`src/rtl/dsp_nco_phase_acc.sv`:
```
// NCO phase accumulator feeding the quarter-wave sine ROM address port.
// Holds the tuning and offset words, advances the phase on enabled cycles,
// and optionally sweeps the tuning word linearly toward an end value.
//
// state    | meaning
// ---------+-----------------------------------------------------------
// ST_FIX   | fixed tuning word, no sweep activity
// ST_SWEEP | tuning word steps by step_a each enabled cycle toward end_a
// ST_HOLD  | sweep finished, tuning word parked at end_a
module dsp_nco_phase_acc #(
    parameter int PHASE_WIDTH = 32,
    parameter int ADDR_WIDTH  = 12
) (
    input  logic                   clk,
    input  logic                   rst_n,
    input  logic                   en,
    input  logic                   phase_clr,
    input  logic                   cfg_load,
    input  logic                   cfg_mode,
    input  logic [PHASE_WIDTH-1:0] cfg_ftw,
    input  logic [PHASE_WIDTH-1:0] cfg_ftw_end,
    input  logic [PHASE_WIDTH-1:0] cfg_step,
    input  logic [PHASE_WIDTH-1:0] cfg_pow,
    output logic [ADDR_WIDTH-1:0]  addr,
    output logic                   addr_vld,
    output logic                   busy,
    output logic                   sweep_done
);

    localparam logic [1:0] ST_FIX   = 2'd0;
    localparam logic [1:0] ST_SWEEP = 2'd1;
    localparam logic [1:0] ST_HOLD  = 2'd2;

    logic [PHASE_WIDTH-1:0] acc;
    logic [PHASE_WIDTH-1:0] ftw_cur;
    logic [PHASE_WIDTH-1:0] pow_a;
    logic [PHASE_WIDTH-1:0] step_a;
    logic [PHASE_WIDTH-1:0] end_a;
    logic                   dir;
    logic [1:0]             state;

    logic [PHASE_WIDTH-1:0] phase_sum;
    logic [ADDR_WIDTH-1:0]  addr_nxt;
    logic [PHASE_WIDTH:0]   sweep_nxt;
    logic                   sweep_reached;
    logic                   cfg_immediate;
    logic                   adv;

    // Phase address and next sweep tuning word; the extra sweep bit catches
    // overshoot past either end of the range instead of letting it wrap.
    always_comb begin
        phase_sum = acc + pow_a;
        addr_nxt  = ADDR_WIDTH'(phase_sum >> (PHASE_WIDTH - ADDR_WIDTH));
        if (dir) begin
            sweep_nxt     = {1'b0, ftw_cur} - {1'b0, step_a};
            sweep_reached = sweep_nxt[PHASE_WIDTH] ||
                            (sweep_nxt[PHASE_WIDTH-1:0] <= end_a);
        end else begin
            sweep_nxt     = {1'b0, ftw_cur} + {1'b0, step_a};
            sweep_reached = (sweep_nxt >= {1'b0, end_a});
        end
    end

    assign cfg_immediate = (cfg_step == '0) || (cfg_ftw == cfg_ftw_end);
    assign adv           = en && !phase_clr;
    assign busy          = (state == ST_SWEEP);

    // Accumulator and registered address output; clear wins over enable.
    always_ff @(posedge clk or negedge rst_n) begin
        if (!rst_n) begin
            acc      <= '0;
            addr     <= '0;
            addr_vld <= 1'b0;
        end else begin
            addr_vld <= adv;
            if (phase_clr) begin
                acc <= '0;
            end else if (en) begin
                acc  <= acc + ftw_cur;
                addr <= addr_nxt;
            end
        end
    end

    // Configuration capture and sweep sequencing; a load always restarts.
    always_ff @(posedge clk or negedge rst_n) begin
        if (!rst_n) begin
            ftw_cur    <= '0;
            pow_a      <= '0;
            step_a     <= '0;
            end_a      <= '0;
            dir        <= 1'b0;
            state      <= ST_FIX;
            sweep_done <= 1'b0;
        end else begin
            sweep_done <= 1'b0;
            if (cfg_load) begin
                pow_a  <= cfg_pow;
                step_a <= cfg_step;
                end_a  <= cfg_ftw_end;
                dir    <= (cfg_ftw_end < cfg_ftw);
                if (!cfg_mode) begin
                    ftw_cur <= cfg_ftw;
                    state   <= ST_FIX;
                end else if (cfg_immediate) begin
                    ftw_cur    <= cfg_ftw_end;
                    state      <= ST_HOLD;
                    sweep_done <= 1'b1;
                end else begin
                    ftw_cur <= cfg_ftw;
                    state   <= ST_SWEEP;
                end
            end else if (state == ST_SWEEP && adv) begin
                if (sweep_reached) begin
                    ftw_cur    <= end_a;
                    state      <= ST_HOLD;
                    sweep_done <= 1'b1;
                end else begin
                    ftw_cur <= sweep_nxt[PHASE_WIDTH-1:0];
                end
            end
        end
    end

endmodule

```
`config.mk`:
```
export PLATFORM = ihp-sg13g2
export DESIGN_NAME = dsp_nco_phase_acc
export DESIGN_NICKNAME = d
export VERILOG_FILES = /design/src/rtl/dsp_nco_phase_acc.sv
export SDC_FILE = /design/constraint.sdc
export NUM_CORES = 1
export LEC_CHECK = 0
export BUFFER_PORTS_ARGS = -buffer_cell sg13g2_buf_1
export CORE_MARGIN = 22
export CORE_UTILIZATION = 35
export CTS_CLUSTER_DIAMETER = 50
export DETAILED_ROUTE_END_ITERATION = 10
export SLEW_MARGIN = 20
export SYNTH_ARGS = -nofsm -noshare
export SYNTH_HDL_FRONTEND = slang
export SYNTH_SLANG_ARGS = --single-unit
```
`constraint.sdc`:
```
create_clock -name clk -period 3.8 [get_ports clk]
set_clock_uncertainty 0.2 [all_clocks]
set_input_delay 0.76 -clock clk [delete_from_list [all_inputs] [get_ports clk]]
set_output_delay 0.76 -clock clk [all_outputs]
set_load 0.01 [all_outputs]
```
# Word level (Yosys, flattened, before mapping)
# Index checks and enable logic that the tools add are counted.
# word_totals
register_bits	177
# op_classes
n_eq_ne	2
muxes	19
order_cmp	3
add_sub_neg	4
reduce_logical	11
n_bitwise	1
# op_table
operator	n
two-way mux 32 bit	8
adder 32 bit	2
adder 32 x 32 -> 33 bit	1
greater-or-equal comparator 33 x 32 -> 1 bit	1
subtractor 32 x 32 -> 33 bit	1
equality test 32 bit	1
<= comparator 32 bit	1
zero test 32 bit	1
less-than comparator 32 bit	1
two-way mux 2 bit	5
two-way mux 1 bit	6
nonzero test 2 bit	3
AND reduction 2 bit	2
equality test 2 x 1 -> 1 bit (second input constant)	1
logical AND 1 bit	2
logical OR 1 bit	2
zero test 1 bit	1
NOT 1 bit	1

# Logic depth before layout (Yosys ltp)
# Gate-level depths: netlist of the first run.
# logic_depth
depth_word	7
depth_mapped	28

# Worst setup path before layout of the first run
# Ideal clock, no wire load.
# synth_path
path_type	register -> register
from	register step_a[0]
to	register ftw_cur[22]
path_slack_ps	377
path_stages_with_launch	26
path_buffers	7
arrival_ps	3084
path_cell_list	dfrbpq_1 -> buf_16 -> nor2b_2 -> buf_8 -> a221oi_1 -> buf_2 -> nor3_2 -> nor4_2 -> or2_1 -> buf_8 -> buf_16 -> a221oi_1 -> or4_1 -> nor4_2 -> a221oi_1 -> nor4_1 -> a21o_1 -> a221oi_1 -> nor2b_2 -> nor4_1 -> o21ai_1 -> nor3_1 -> buf_8 -> buf_16 -> mux2_1 -> a221oi_1
# synth_between
elab_chain_cells	7
# synth_lines
item	line	rtl
start, declared	37	logic [PHASE_WIDTH-1:0] step_a;
start signal, assigned	99	step_a <= cfg_step;
subtractor 32 x 32 -> 33 bit	55	sweep_nxt = {1'b0, ftw_cur} - {1'b0, step_a};
<= comparator 32 bit	57	(sweep_nxt[PHASE_WIDTH-1:0] <= end_a);
logical OR 1 bit	56	sweep_reached = sweep_nxt[PHASE_WIDTH] ||
two-way mux 1 bit	54	if (dir) begin
two-way mux 32 bit *	114	if (sweep_reached) begin
two-way mux 32 bit *	113	end else if (state == ST_SWEEP && adv) begin
two-way mux 32 bit *	97	if (cfg_load) begin
end signal, assigned	103	ftw_cur <= cfg_ftw;
end signal, assigned	115	ftw_cur <= end_a;
end signal, assigned	119	ftw_cur <= sweep_nxt[PHASE_WIDTH-1:0];
end, declared	35	logic [PHASE_WIDTH-1:0] ftw_cur;
# Mark *: on every way between the ends. The rest lies on a longest branch, timed or not. The select of a mux whose other input is x is not followed.
# A chain may end at the register's enable or synchronous reset.

# Final worst setup path of the first run
# layout_path
from	register ftw_cur[5]
to	register ftw_cur[25]
# layout_between
elab_chain_cells	7
# layout_lines
item	line	rtl
start signal, assigned	103	
start signal, assigned	106	ftw_cur <= cfg_ftw_end;
start signal, assigned	110	ftw_cur <= cfg_ftw;
subtractor 32 x 32 -> 33 bit	55	
<= comparator 32 bit	57	
logical OR 1 bit	56	
two-way mux 1 bit	54	
two-way mux 32 bit *	114	
two-way mux 32 bit *	113	
two-way mux 32 bit *	97	
# Marks and branches as above.

==> results of run 1 <==
==> cells by family (layout without fill, tap and decap cells) <==
group / Yosys count / after routing / synth area share
XOR/XNOR: 220 / 220 / 0.09564
AO/OA/AOI/OAI: 674 / 674 / 0.2060
buffers and inverters: 443 / 642 / 0.1044
AND/OR/NAND/NOR: 1061 / 1061 / 0.2739
flip-flops: 177 / 177 / 0.2597
multiplexers: 111 / 111 / 0.06032
==> state kept, by name, summed over array words and instances, names as in the netlist <==
signal / cells
addr: 12
step_a: 32
end_a: 32
addr_vld: 1
dir: 1
sweep_done: 1
acc: 32
state: 2
ftw_cur: 32
pow_a: 32
==> critical path, delay by kind of cell (launching register included) <==
kind	cells	cell delay, ps
AO/OA/AOI/OAI	12	1660
buffers and inverters	3	370
flip-flops	1	240
multiplexers	1	170
AND/OR/NAND/NOR	6	930
==> power by group through the flow <==
stage / Combinational, mW / Sequential [mW] / Clock (mW)
6_report: 2.95 / 3.04 / 2.66
5_1_grt: 3.24 / 3.08 / 2.76
4_1_cts: 2.82 / 3.04 / 2.67
3_5_place_dp: 2.79 / 3.06 / 0
3_3_place_gp: 2.78 / 3.06 / 0
2_1_floorplan: 2.35 / 2.88 / 0
==> per-layer routing <==
| layer | part of all wire | wire length (um) |
|---|---|---|
| Metal2 | 0.44 | 37050 |
| Metal3 | 0.52 | 43660 |
| Metal4 | 0.030 | 2463 |
| Metal5 | 0.0014 | 114 |
==> path summary, 6_finish.rpt <==
path / from / cells past startpoint / to
min in group asynchronous: rst_n / 2 / pow_a[0]
max in group asynchronous: rst_n / 5 / ftw_cur[15]
hold / removal: addr[7] / 2 / addr[7]
setup reg to reg: ftw_cur[5] / 22 / ftw_cur[25]
setup / recovery: ftw_cur[5] / 22 / ftw_cur[25]
hold reg to reg: addr[7] / 2 / addr[7]
==> layout make-up <==
cell class,instances,area share
clock buffers,49,0.06081
flip-flops and latches,177,0.2375
repair buffers,448,0.09507
inverters,130,0.01956
clock inverters,15,0.002234
multi-input cells,2066,0.5848
==> synthesized netlist by cell type (all sizes together) <==
cell type | count | area share
or2 | 33 | 0.0090
or3 | 15 | 0.0057
or4 | 6 | 0.0026
nand3 | 106 | 0.029
a22oi | 67 | 0.022
and4 | 11 | 0.0048
nand3b | 17 | 0.0065
nand2 | 286 | 0.062
xor2 | 63 | 0.027
and2 | 51 | 0.014
inv | 130 | 0.021
a21o | 49 | 0.019
nand2b | 69 | 0.019
nor3 | 87 | 0.025
mux2 | 111 | 0.060
nor2 | 245 | 0.053
o21ai | 304 | 0.083
buf | 313 | 0.083
nor2b | 49 | 0.014
a221oi | 82 | 0.036
nor4 | 39 | 0.014
xnor2 | 157 | 0.068
dfrbpq | 177 | 0.26
nand4 | 25 | 0.0082
a21oi | 172 | 0.047
and3 | 22 | 0.0084
==> metrics by stage <==
step,hold WS [ps],std cells,utilization
6_report,75.11,2885,0.3868
4_1_cts,82.00,2847,0.3818
5_1_grt,94.40,2885,0.3868
3_5_place_dp,76.15,2780,0.3570
2_1_floorplan,87.24,2686,-
3_3_place_gp,73.66,2780,0.3570
==> what timing repair did <==
action,in CTS,in global routing
setup endpoints to repair,35,39
cloned,0,0
resized for setup,3,34
endpoints found under the hold margin,0,0
setup buffers,3,39
pin swaps,4,52
==> key figures, run 1 <==
Run status
  – Run status: complete, but fails checks
  – Violations in the final reports: max-fanout violations

Clock tree
  – Number of levels in the clock H-tree: 5
  – Clock Tree Root: buf_16
  – Clock buffer count from CTS: 49
  – Clock-pin slew reported for the worst setup and hold paths after clock tree synthesis: 20 ps
  – TritonCTS clock tree: done
  – CTS Buffer Depth: 3
  – Number of clock sinks seen by CTS: 177
  – Insertion delay of the later-clocked pin in the worst-skew pair: 310 ps
  – # hold bufs at CTS: 0

Timing
  – Worst-margin pin slew: 532.8 ps
  – Final count of pins violating max slew: 0
  – Minimum clock period: 3707 ps
  – Setup TNS Final: 0 ps
  – Number of setup violations in the final report: 0
  – Highest clock rate: 269.8 MHz
  – Unrepaired setup endpoints after global routing: true
  – Post-route setup slack: 93.05 ps
  – Max transition margin: 0.7875
  – Tcrit/Tclk final: 0.9755
  – Final Hold Fails: 0
  – Pins over their fanout limit: 1

Placed design
  – Count of buffers inserted at the top-level ports: 148
  – Worst slack at placement: -113.9 ps
  – Detailed placement HPWL: 68.97 mm
  – Routability cong.: 0.5468
  – Area after detailed placement: 33730 um2

Global routing
  – Vias in the first global route: 18650
  – Global-route Metal3 utilization: 0.1635
  – Maximum number of pins on one net before global-route repair: 17
  – GRT Metal4 Usage: 0.0006064
  – Metal2 track utilization from global routing: 0.1765
  – GRT Overall Usage: 0.08507
  – Initial antenna violation count: 1
  – Layer carrying the most global-route usage: Metal2
  – Leftover overflow at the end of global routing: 0
  – First-pass GRT wire length: 125.7 mm

Pwr
  – Power density of the placed cells: 236.7 nW/um2
  – Relative contribution of combinational cells to total power: 0.341
  – Share of total power consumed by net switching: 0.3096
  – Design internal power: 5.970 mW
  – Power share of the clock group: 0.307
  – Pwr Total: 8.652 mW
  – Power spent charging and discharging nets: 2.678 mW
  – Leakage dissipation: 3789 nW
  – Peak VDD IR: 0.004194 V
  – Sequential group share of total power: 0.352

Critical path
  – R2r setup slk: 90 ps
  – Cell repeated most along the worst path: o21ai_1
  – CP cell instances: nand2b_2 -> a21o_1 -> a221oi_1 -> o21ai_1 -> or2_1 -> buf_4 -> a21o_2 -> o21ai_1 -> a22oi_1 -> or2_1 -> o21ai_1 -> a221oi_1 -> a221oi_1 -> a221oi_1 -> nor2b_2 -> nor4_2 -> o21ai_1 -> nor3_2 -> buf_8 -> buf_4 -> mux2_1 -> o21ai_1
  – Type of element launching the critical path: register
  – Worst endpoint data arrival time: 3670 ps
  – Crit Path Class: register to register
  – Max incr delay on CP: 240 ps
  – Critical Path Fanout Max: 8
  – Cell with the largest stage delay on the worst path: dfrbpq_1
  – Element type at the critical path end: register
  – Req. time, crit path: 3770 ps

Yosys
  – Synth Net Count: 2820
  – Register bit total from synthesis: 177
  – Distinct cell type count after synthesis: 37
  – Mapped Area: 33390 um2
  – Avg Synthesized Cell Area: 12.43 um2
  – Cells after Synth: 2686
  – Number of warnings printed during yosys synthesis: 1
  – Sequential share of the synthesized area: 0.2597

Drt
  – Drt drc: 0
  – Vias per Instance: 6.475
  – Via count: 18680
  – Initial DRC count: 1103
  – Drt pass-1 iters: 7
  – WL/cell: 28.87 um
  – Remaining antenna violation count: 0
  – Detailed Route WL: 83.28 mm

Cells and area
  – Multi-input logic area: 21380 um2
  – Post-route cell area: 36550 um2
  – Most common cell after layout, fill and taps aside: buf_1
  – Register area: 8680 um2
  – Number of nets in the layout: 3006
  – Leading cell types in the layout, fill and taps excluded: buf_1 (421), o21ai_1 (304), nand2_1 (285), nor2_1 (243), dfrbpq_1 (172)
  – Fill cell count: 6162
  – Share of cells above drive strength 1: 0.04437
  – ANT cells: 0
  – Area Growth Syn to Fin: 9.455%

Job
  – Max-cap violations: 0

Floorplan
  – Starting Density: 0.3534
  – Count of inserted tapcells: 0
  – Core box area: 94500 um2
  – Total number of placement rows: 81
  – Io pins: 149
  – Y dimension of the die: 352.9 um
  – Floorplan die area: 124500 um2
  – X dimension of the die: 352.9 um

Hold path
  – Worst hold path type: register to register
Power figures use the tool's default switching activity.
==> run 2: changes to the inputs <==
--- a/config.mk
+++ b/config.mk
@@ -9,5 +9,6 @@
 export CORE_MARGIN = 22
-export CORE_UTILIZATION = 35
+export CORE_UTILIZATION = 30
 export CTS_CLUSTER_DIAMETER = 50
 export DETAILED_ROUTE_END_ITERATION = 10
+export GPL_TIMING_DRIVEN = 0
 export SLEW_MARGIN = 20
==> constraint.sdc (replaced) <==
create_clock -name clk -period 3.8 [get_ports clk]
set_clock_uncertainty 0.2 [all_clocks]
set_input_delay 0.38 -clock clk [delete_from_list [all_inputs] [get_ports clk]]
set_output_delay 0.38 -clock clk [all_outputs]
set_load 0.01 [all_outputs]
==> run 2 against run 1 <==
The flow finishes with violations (max-fanout violations, negative setup slack). Worst hold slack got worse by 14 ps. Die area rose by 15%. Sequential share of layout area fell by 1.5 points. Non-clock buffer count rose by 235. Sequential power fell by 6%. Critical endpoint is now ftw_cur[5]. Via count rose by 11%. Highest routed layer unchanged. Critical path type unchanged.
==> key figures, run 2 (synthesis gave the netlist of run 1 again) <==
Placed design
  – Detailed placement HPWL: 84.98 mm
  – Routability cong.: 0.5220
  – Count of buffers inserted at the top-level ports: 132
  – Area after detailed placement: 35450 um2
  – Cells after DPL: 2970

Critical path
  – Cell with the largest stage delay on the worst path: a221oi_1
  – Type of element launching the critical path: register
  – Crit Path Class: register to register
  – Req. time, crit path: 3740 ps
  – Worst endpoint data arrival time: 3950 ps
  – Max incr delay on CP: 280 ps
  – Element type at the critical path end: register
  – Cell repeated most along the worst path: buf_8
  – Critical Path Fanout Max: 8

Cells and area
  – Most common cell after layout, fill and taps aside: buf_1
  – Leading cell types in the layout, fill and taps excluded: buf_1 (546), o21ai_1 (304), nand2_1 (284), nor2_1 (240), dfrbpq_1 (173)
  – Share of cells above drive strength 1: 0.08013
  – Fill cell count: 7426
  – Post-route cell area: 39030 um2
  – ANT cells: 0
  – Area Growth Syn to Fin: 16.88%
  – Number of nets in the layout: 3241
  – Layout Utilization: 0.3522
  – Count of non-filler cells in the finished layout: 3120

Pwr
  – Leakage dissipation: 4665 nW
  – Pwr Total: 9.095 mW
  – Peak VDD IR: 0.01120 V
  – Power density of the placed cells: 233.0 nW/um2

Timing
  – Post-route setup slack: -207.1 ps
  – Final count of pins violating max slew: 0
  – Max transition margin: 0.7519
  – Highest clock rate: 249.6 MHz
  – Final Hold Fails: 0
  – Tcrit/Tclk final: 1.055
  – Unrepaired setup endpoints after global routing: true
  – Worst-margin pin slew: 622.2 ps
  – Pins over their fanout limit: 1
  – Number of setup violations in the final report: 35
  – Minimum clock period: 4007 ps

Global routing
  – Initial antenna violation count: 1
  – Leftover overflow at the end of global routing: 0
  – First-pass GRT wire length: 150.2 mm
  – Vias in the first global route: 19810
  – GRT Overall Usage: 0.09343
  – Maximum number of pins on one net before global-route repair: 17

Drt
  – Initial DRC count: 1561
  – Via count: 20680
  – WL/cell: 33.46 um
  – Drt drc: 0
  – Detailed Route WL: 104.4 mm
  – Drt pass-1 iters: 5
  – Metal3 WL: 48.28 mm
  – Vias per Instance: 6.629
  – DRT Metal2 WL: 47.36 mm
  – Metal4 WL: 8.327 mm
  – Remaining antenna violation count: 0

Clock tree
  – Clock Tree Root: buf_16
  – Clock buffer count from CTS: 49
  – TritonCTS clock tree: done
  – CTS Buffer Depth: 3
  – Number of clock sinks seen by CTS: 177
  – Insertion delay of the later-clocked pin in the worst-skew pair: 310 ps
  – Clock-pin slew reported for the worst setup and hold paths after clock tree synthesis: 20 ps
  – Number of levels in the clock H-tree: 5

Job
  – Max-cap violations: 0

Floorplan
  – Y dimension of the die: 377.6 um
  – Core box area: 110800 um2
  – Io pins: 149
  – Total number of placement rows: 88
  – Starting Density: 0.3013
  – Count of inserted tapcells: 0
  – X dimension of the die: 377.6 um
  – Floorplan die area: 142600 um2

Hold path
  – Worst hold path type: input port to register

Run status
  – Run status: complete, but fails checks
  – Violations in the final reports: max-fanout violations, negative setup slack
==> run 2: cell types whose count changed in the layout (fill, tap and decap cells not counted), sizes merged <==
| cell | before | now |
|---|---|---|
| dlygate4sd3 | 0 | 4 |
| buf | 497 | 728 |
==> run 2: final cells by class <==
class,instances,area (um2),share of cell area
clock buffer,49,2223,0.05695
timing repair buffer,382,3157,0.08089
multi-input combinational,2066,21460,0.5498
clock inverter,15,81.65,0.002092
buffer,301,2696,0.06908
sequential,177,8678,0.2224
inverter,130,733.0,0.01878
==> run 2: final timing paths <==
path	startpoint	cells after the start	end	slack (ps)
min	cfg_pow[24]	3	pow_a[24]	60
max in group asynchronous	rst_n	5	acc[22]	2010
max reg2reg	ftw_cur[1]	29	ftw_cur[5]	-210
min in group asynchronous	rst_n	2	pow_a[6]	450
min reg2reg	addr[6]	2	addr[6]	80
max	ftw_cur[1]	29	ftw_cur[5]	-210
==> run 2: power breakdown <==
part | switching, mW | internal [mW]
Combinational | 2.02 | 1.52
Clock | 0.797 | 1.88
Sequential | 0.0595 | 2.81
Total | 2.87 | 6.22
==> run 2: what timing repair did <==
item                                    CTS  global route
setup buffers                            62            33
hold buffers                              2             2
endpoints found under the setup margin   39            40
resized for setup                        78            41
pin swaps                                54            51
endpoints found under the hold margin     2             2
==> run 2: through the flow <==
stage	worst slack [ps]	setup TNS (ps)	hold slack [ps]
2_1_floorplan	376.8	0	87.24
3_3_place_gp	-1733	-296970	71.78
3_5_place_dp	-1265	-39170	75.76
4_1_cts	-78.81	-1092	1.359
5_1_grt	-357.7	-10420	1.369
6_report	-207.1	-5043	60.82
==> run 2: metal layers <==
layer	part of all wire	GRT usage	vias to the layer above
Metal5	0.0041	0.0007164	-
Metal4	0.080	0.007501	33
Metal3	0.46	0.1555	963
Metal2	0.45	0.2163	9547
Metal1	-	-	10140
==> run 2: critical path: cells and delay by family, from the launching register on <==
family	cells	cell delay [ps]
flip-flops	1	190
AND/OR/NAND/NOR	10	1160
multiplexers	1	160
AO/OA/AOI/OAI	8	1100
buffers and inverters	10	1040
==> run 3: changes to the inputs <==
PLACE_DENSITY_LB_ADDON = 0.15   (was not set)
==> run 3 against run 2 <==
Largest cell class unchanged. Final area increased by 2.5%. Critical path depth increased by 3. Via count increased by 1.1%. The run still ends with max-fanout violations, negative setup slack unresolved. First-iteration DRC count decreased by 8.5%. Combinational power increased by 5%. Non-clock buffer count increased by 69. Die area unchanged. Sequential cell count unchanged. Utilization increased by 0.87 points. Fmax decreased by 2.1%.
==> key figures, run 3 (synthesis gave the netlist of run 1 again) <==
Floorplan
  – Y dimension of the die: 377.6 um
  – Total number of placement rows: 88
  – Count of inserted tapcells: 0
  – X dimension of the die: 377.6 um
  – Core box area: 110800 um2
  – Floorplan die area: 142600 um2
  – Starting Density: 0.3013
  – Io pins: 149

Drt
  – WL/cell: 35.65 um
  – DRT Metal2 WL: 52.53 mm
  – Via count: 20910
  – Drt drc: 0
  – Drt pass-1 iters: 5
  – Metal3 WL: 54.52 mm
  – Initial DRC count: 1428
  – Remaining antenna violation count: 0
  – Highest metal layer with signal wires: Metal5
  – Detailed Route WL: 113.7 mm
  – Vias per Instance: 6.556
  – Metal4 WL: 6.458 mm

Critical path
  – Reg-to-reg startpoint: ftw_cur[2]
  – Type of element launching the critical path: register
  – Req. time, crit path: 3750 ps
  – Cells on worst reg2reg path: 32
  – Worst endpoint data arrival time: 4050 ps
  – Family of cells with the greatest summed delay on the critical path: buffers and inverters
  – Element type at the critical path end: register
  – Cell with the largest stage delay on the worst path: nand3_1
  – Max incr delay on CP: 210 ps
  – Number of cells on the critical path: 32
  – Crit path buffers/inverters: 14
  – Crit Path Class: register to register
  – R2r setup slk: -290 ps
  – Capture instance of the worst register-to-register path: ftw_cur[4]
  – Critical Path Fanout Max: 8

Cells and area
  – Leading cell types in the layout, fill and taps excluded: buf_1 (578), o21ai_1 (304), nand2_1 (282), nor2_1 (237), dfrbpq_1 (176)
  – Fill cell count: 7455
  – Most common cell after layout, fill and taps aside: buf_1
  – Number of nets in the layout: 3310
  – ANT cells: 0
  – Area Growth Syn to Fin: 19.78%
  – Share of cells above drive strength 1: 0.08184

Hold path
  – Hold-critical path endpoint: pow_a[20]
  – Worst hold path type: input port to register
  – Critical hold path startpoint: cfg_pow[20]
  – Worst hold path cell count: 2

Timing
  – Highest clock rate: 244.4 MHz
  – Minimum clock period: 4092 ps
  – Setup TNS Final: -8045 ps
  – Post-route setup slack: -292.3 ps
  – Unrepaired setup endpoints after global routing: true
  – Final count of pins violating max slew: 0
  – Tcrit/Tclk final: 1.077
  – Pins over their fanout limit: 1
  – Max transition margin: 0.7569
  – Number of setup violations in the final report: 35
  – Final Hold Fails: 0
  – Worst-margin pin slew: 609.5 ps

Placed design
  – Count of buffers inserted at the top-level ports: 132
  – Detailed placement HPWL: 92.60 mm
  – Routability cong.: 0.5228

Clock tree
  – Number of levels in the clock H-tree: 5
  – CTS Buffer Depth: 3
  – Number of clock sinks seen by CTS: 177
  – TritonCTS clock tree: done
  – Clock Tree Root: buf_16
  – Clock buffer count from CTS: 49
  – Clock-pin slew reported for the worst setup and hold paths after clock tree synthesis: 20 ps
  – Insertion delay of the later-clocked pin in the worst-skew pair: 320 ps

Global routing
  – Maximum number of pins on one net before global-route repair: 17
  – Initial antenna violation count: 1
  – GRT Overall Usage: 0.1021
  – Vias in the first global route: 20100
  – First-pass GRT wire length: 161.1 mm
  – Leftover overflow at the end of global routing: 0

Pwr
  – Leakage dissipation: 4609 nW
  – Peak VDD IR: 0.008311 V
  – Power density of the placed cells: 232.8 nW/um2
  – Pwr Total: 9.312 mW

Run status
  – Violations in the final reports: max-fanout violations, negative setup slack
  – Run status: complete, but fails checks

Job
  – Max-cap violations: 0
[run 3: worst max-delay path by stage]
stage | startpoint | to
floorplan | step_a[0] | ftw_cur[22]
global placement | rst_n | acc[2]
detailed placement | ftw_cur[2] | ftw_cur[4]
CTS | step_a[1] | ftw_cur[18]
global route | step_a[7] | ftw_cur[19]
finish | ftw_cur[2] | ftw_cur[4]
[run 3: per-stage QoR]
stage / utilization / setup slack, ps / area [um2] / std cells / hold WS [ps]
floorplan: - / 376.8 / 33390 / 2686 / 87.24
global placement: 0.3100 / -1929 / 34350 / 2818 / 74.22
detailed placement: 0.3200 / -1585 / 35460 / 2971 / 76.42
CTS: 0.3563 / -149.2 / 39480 / 3152 / 0.2154
global route: 0.3610 / -458.6 / 40000 / 3189 / 4.065
finish: 0.3610 / -292.3 / 40000 / 3189 / 63.47
[run 3: worst register-to-register path: cells and delay by family (launching register included)]
kind / cells / stage delay [ps]
mux: 1 / 160
compound gates: 8 / 1070
buf+inv: 14 / 1370
flops: 1 / 180
xor+xnor: 1 / 90
simple gates: 8 / 890
[run 3: layer usage]
| layer | track usage | vias up |
|---|---|---|
| Metal1 | - | 10300 |
| Metal2 | 0.2283 | 9766 |
| Metal3 | 0.1784 | 818 |
| Metal4 | 0.006463 | 20 |
| Metal5 | 0 | - |
[run 3: repair_timing]
action	in CTS	in global routing
pin swaps	69	37
hold buffers	30	5
cloned	0	0
setup buffers	91	35
setup endpoints to repair	39	40
hold endpoints to repair	30	5
gates resized for setup	84	31
[run 3: final cells by class]
cell class | instances | area (um2) | share of cell area
flip-flops and latches | 177 | 8673 | 0.2168
repair buffers | 444 | 3988 | 0.09971
plain buffers | 308 | 2780 | 0.06950
multi-input cells | 2066 | 21520 | 0.5382
clock inverters | 15 | 81.65 | 0.002041
clock buffers | 49 | 2223 | 0.05557
inverters | 130 | 727.6 | 0.01819
[run 3: power by group]
part | internal [mW] | switching [mW]
Clock | 1.88 | 0.831
Sequential | 2.81 | 0.0577
Combinational | 1.62 | 2.11
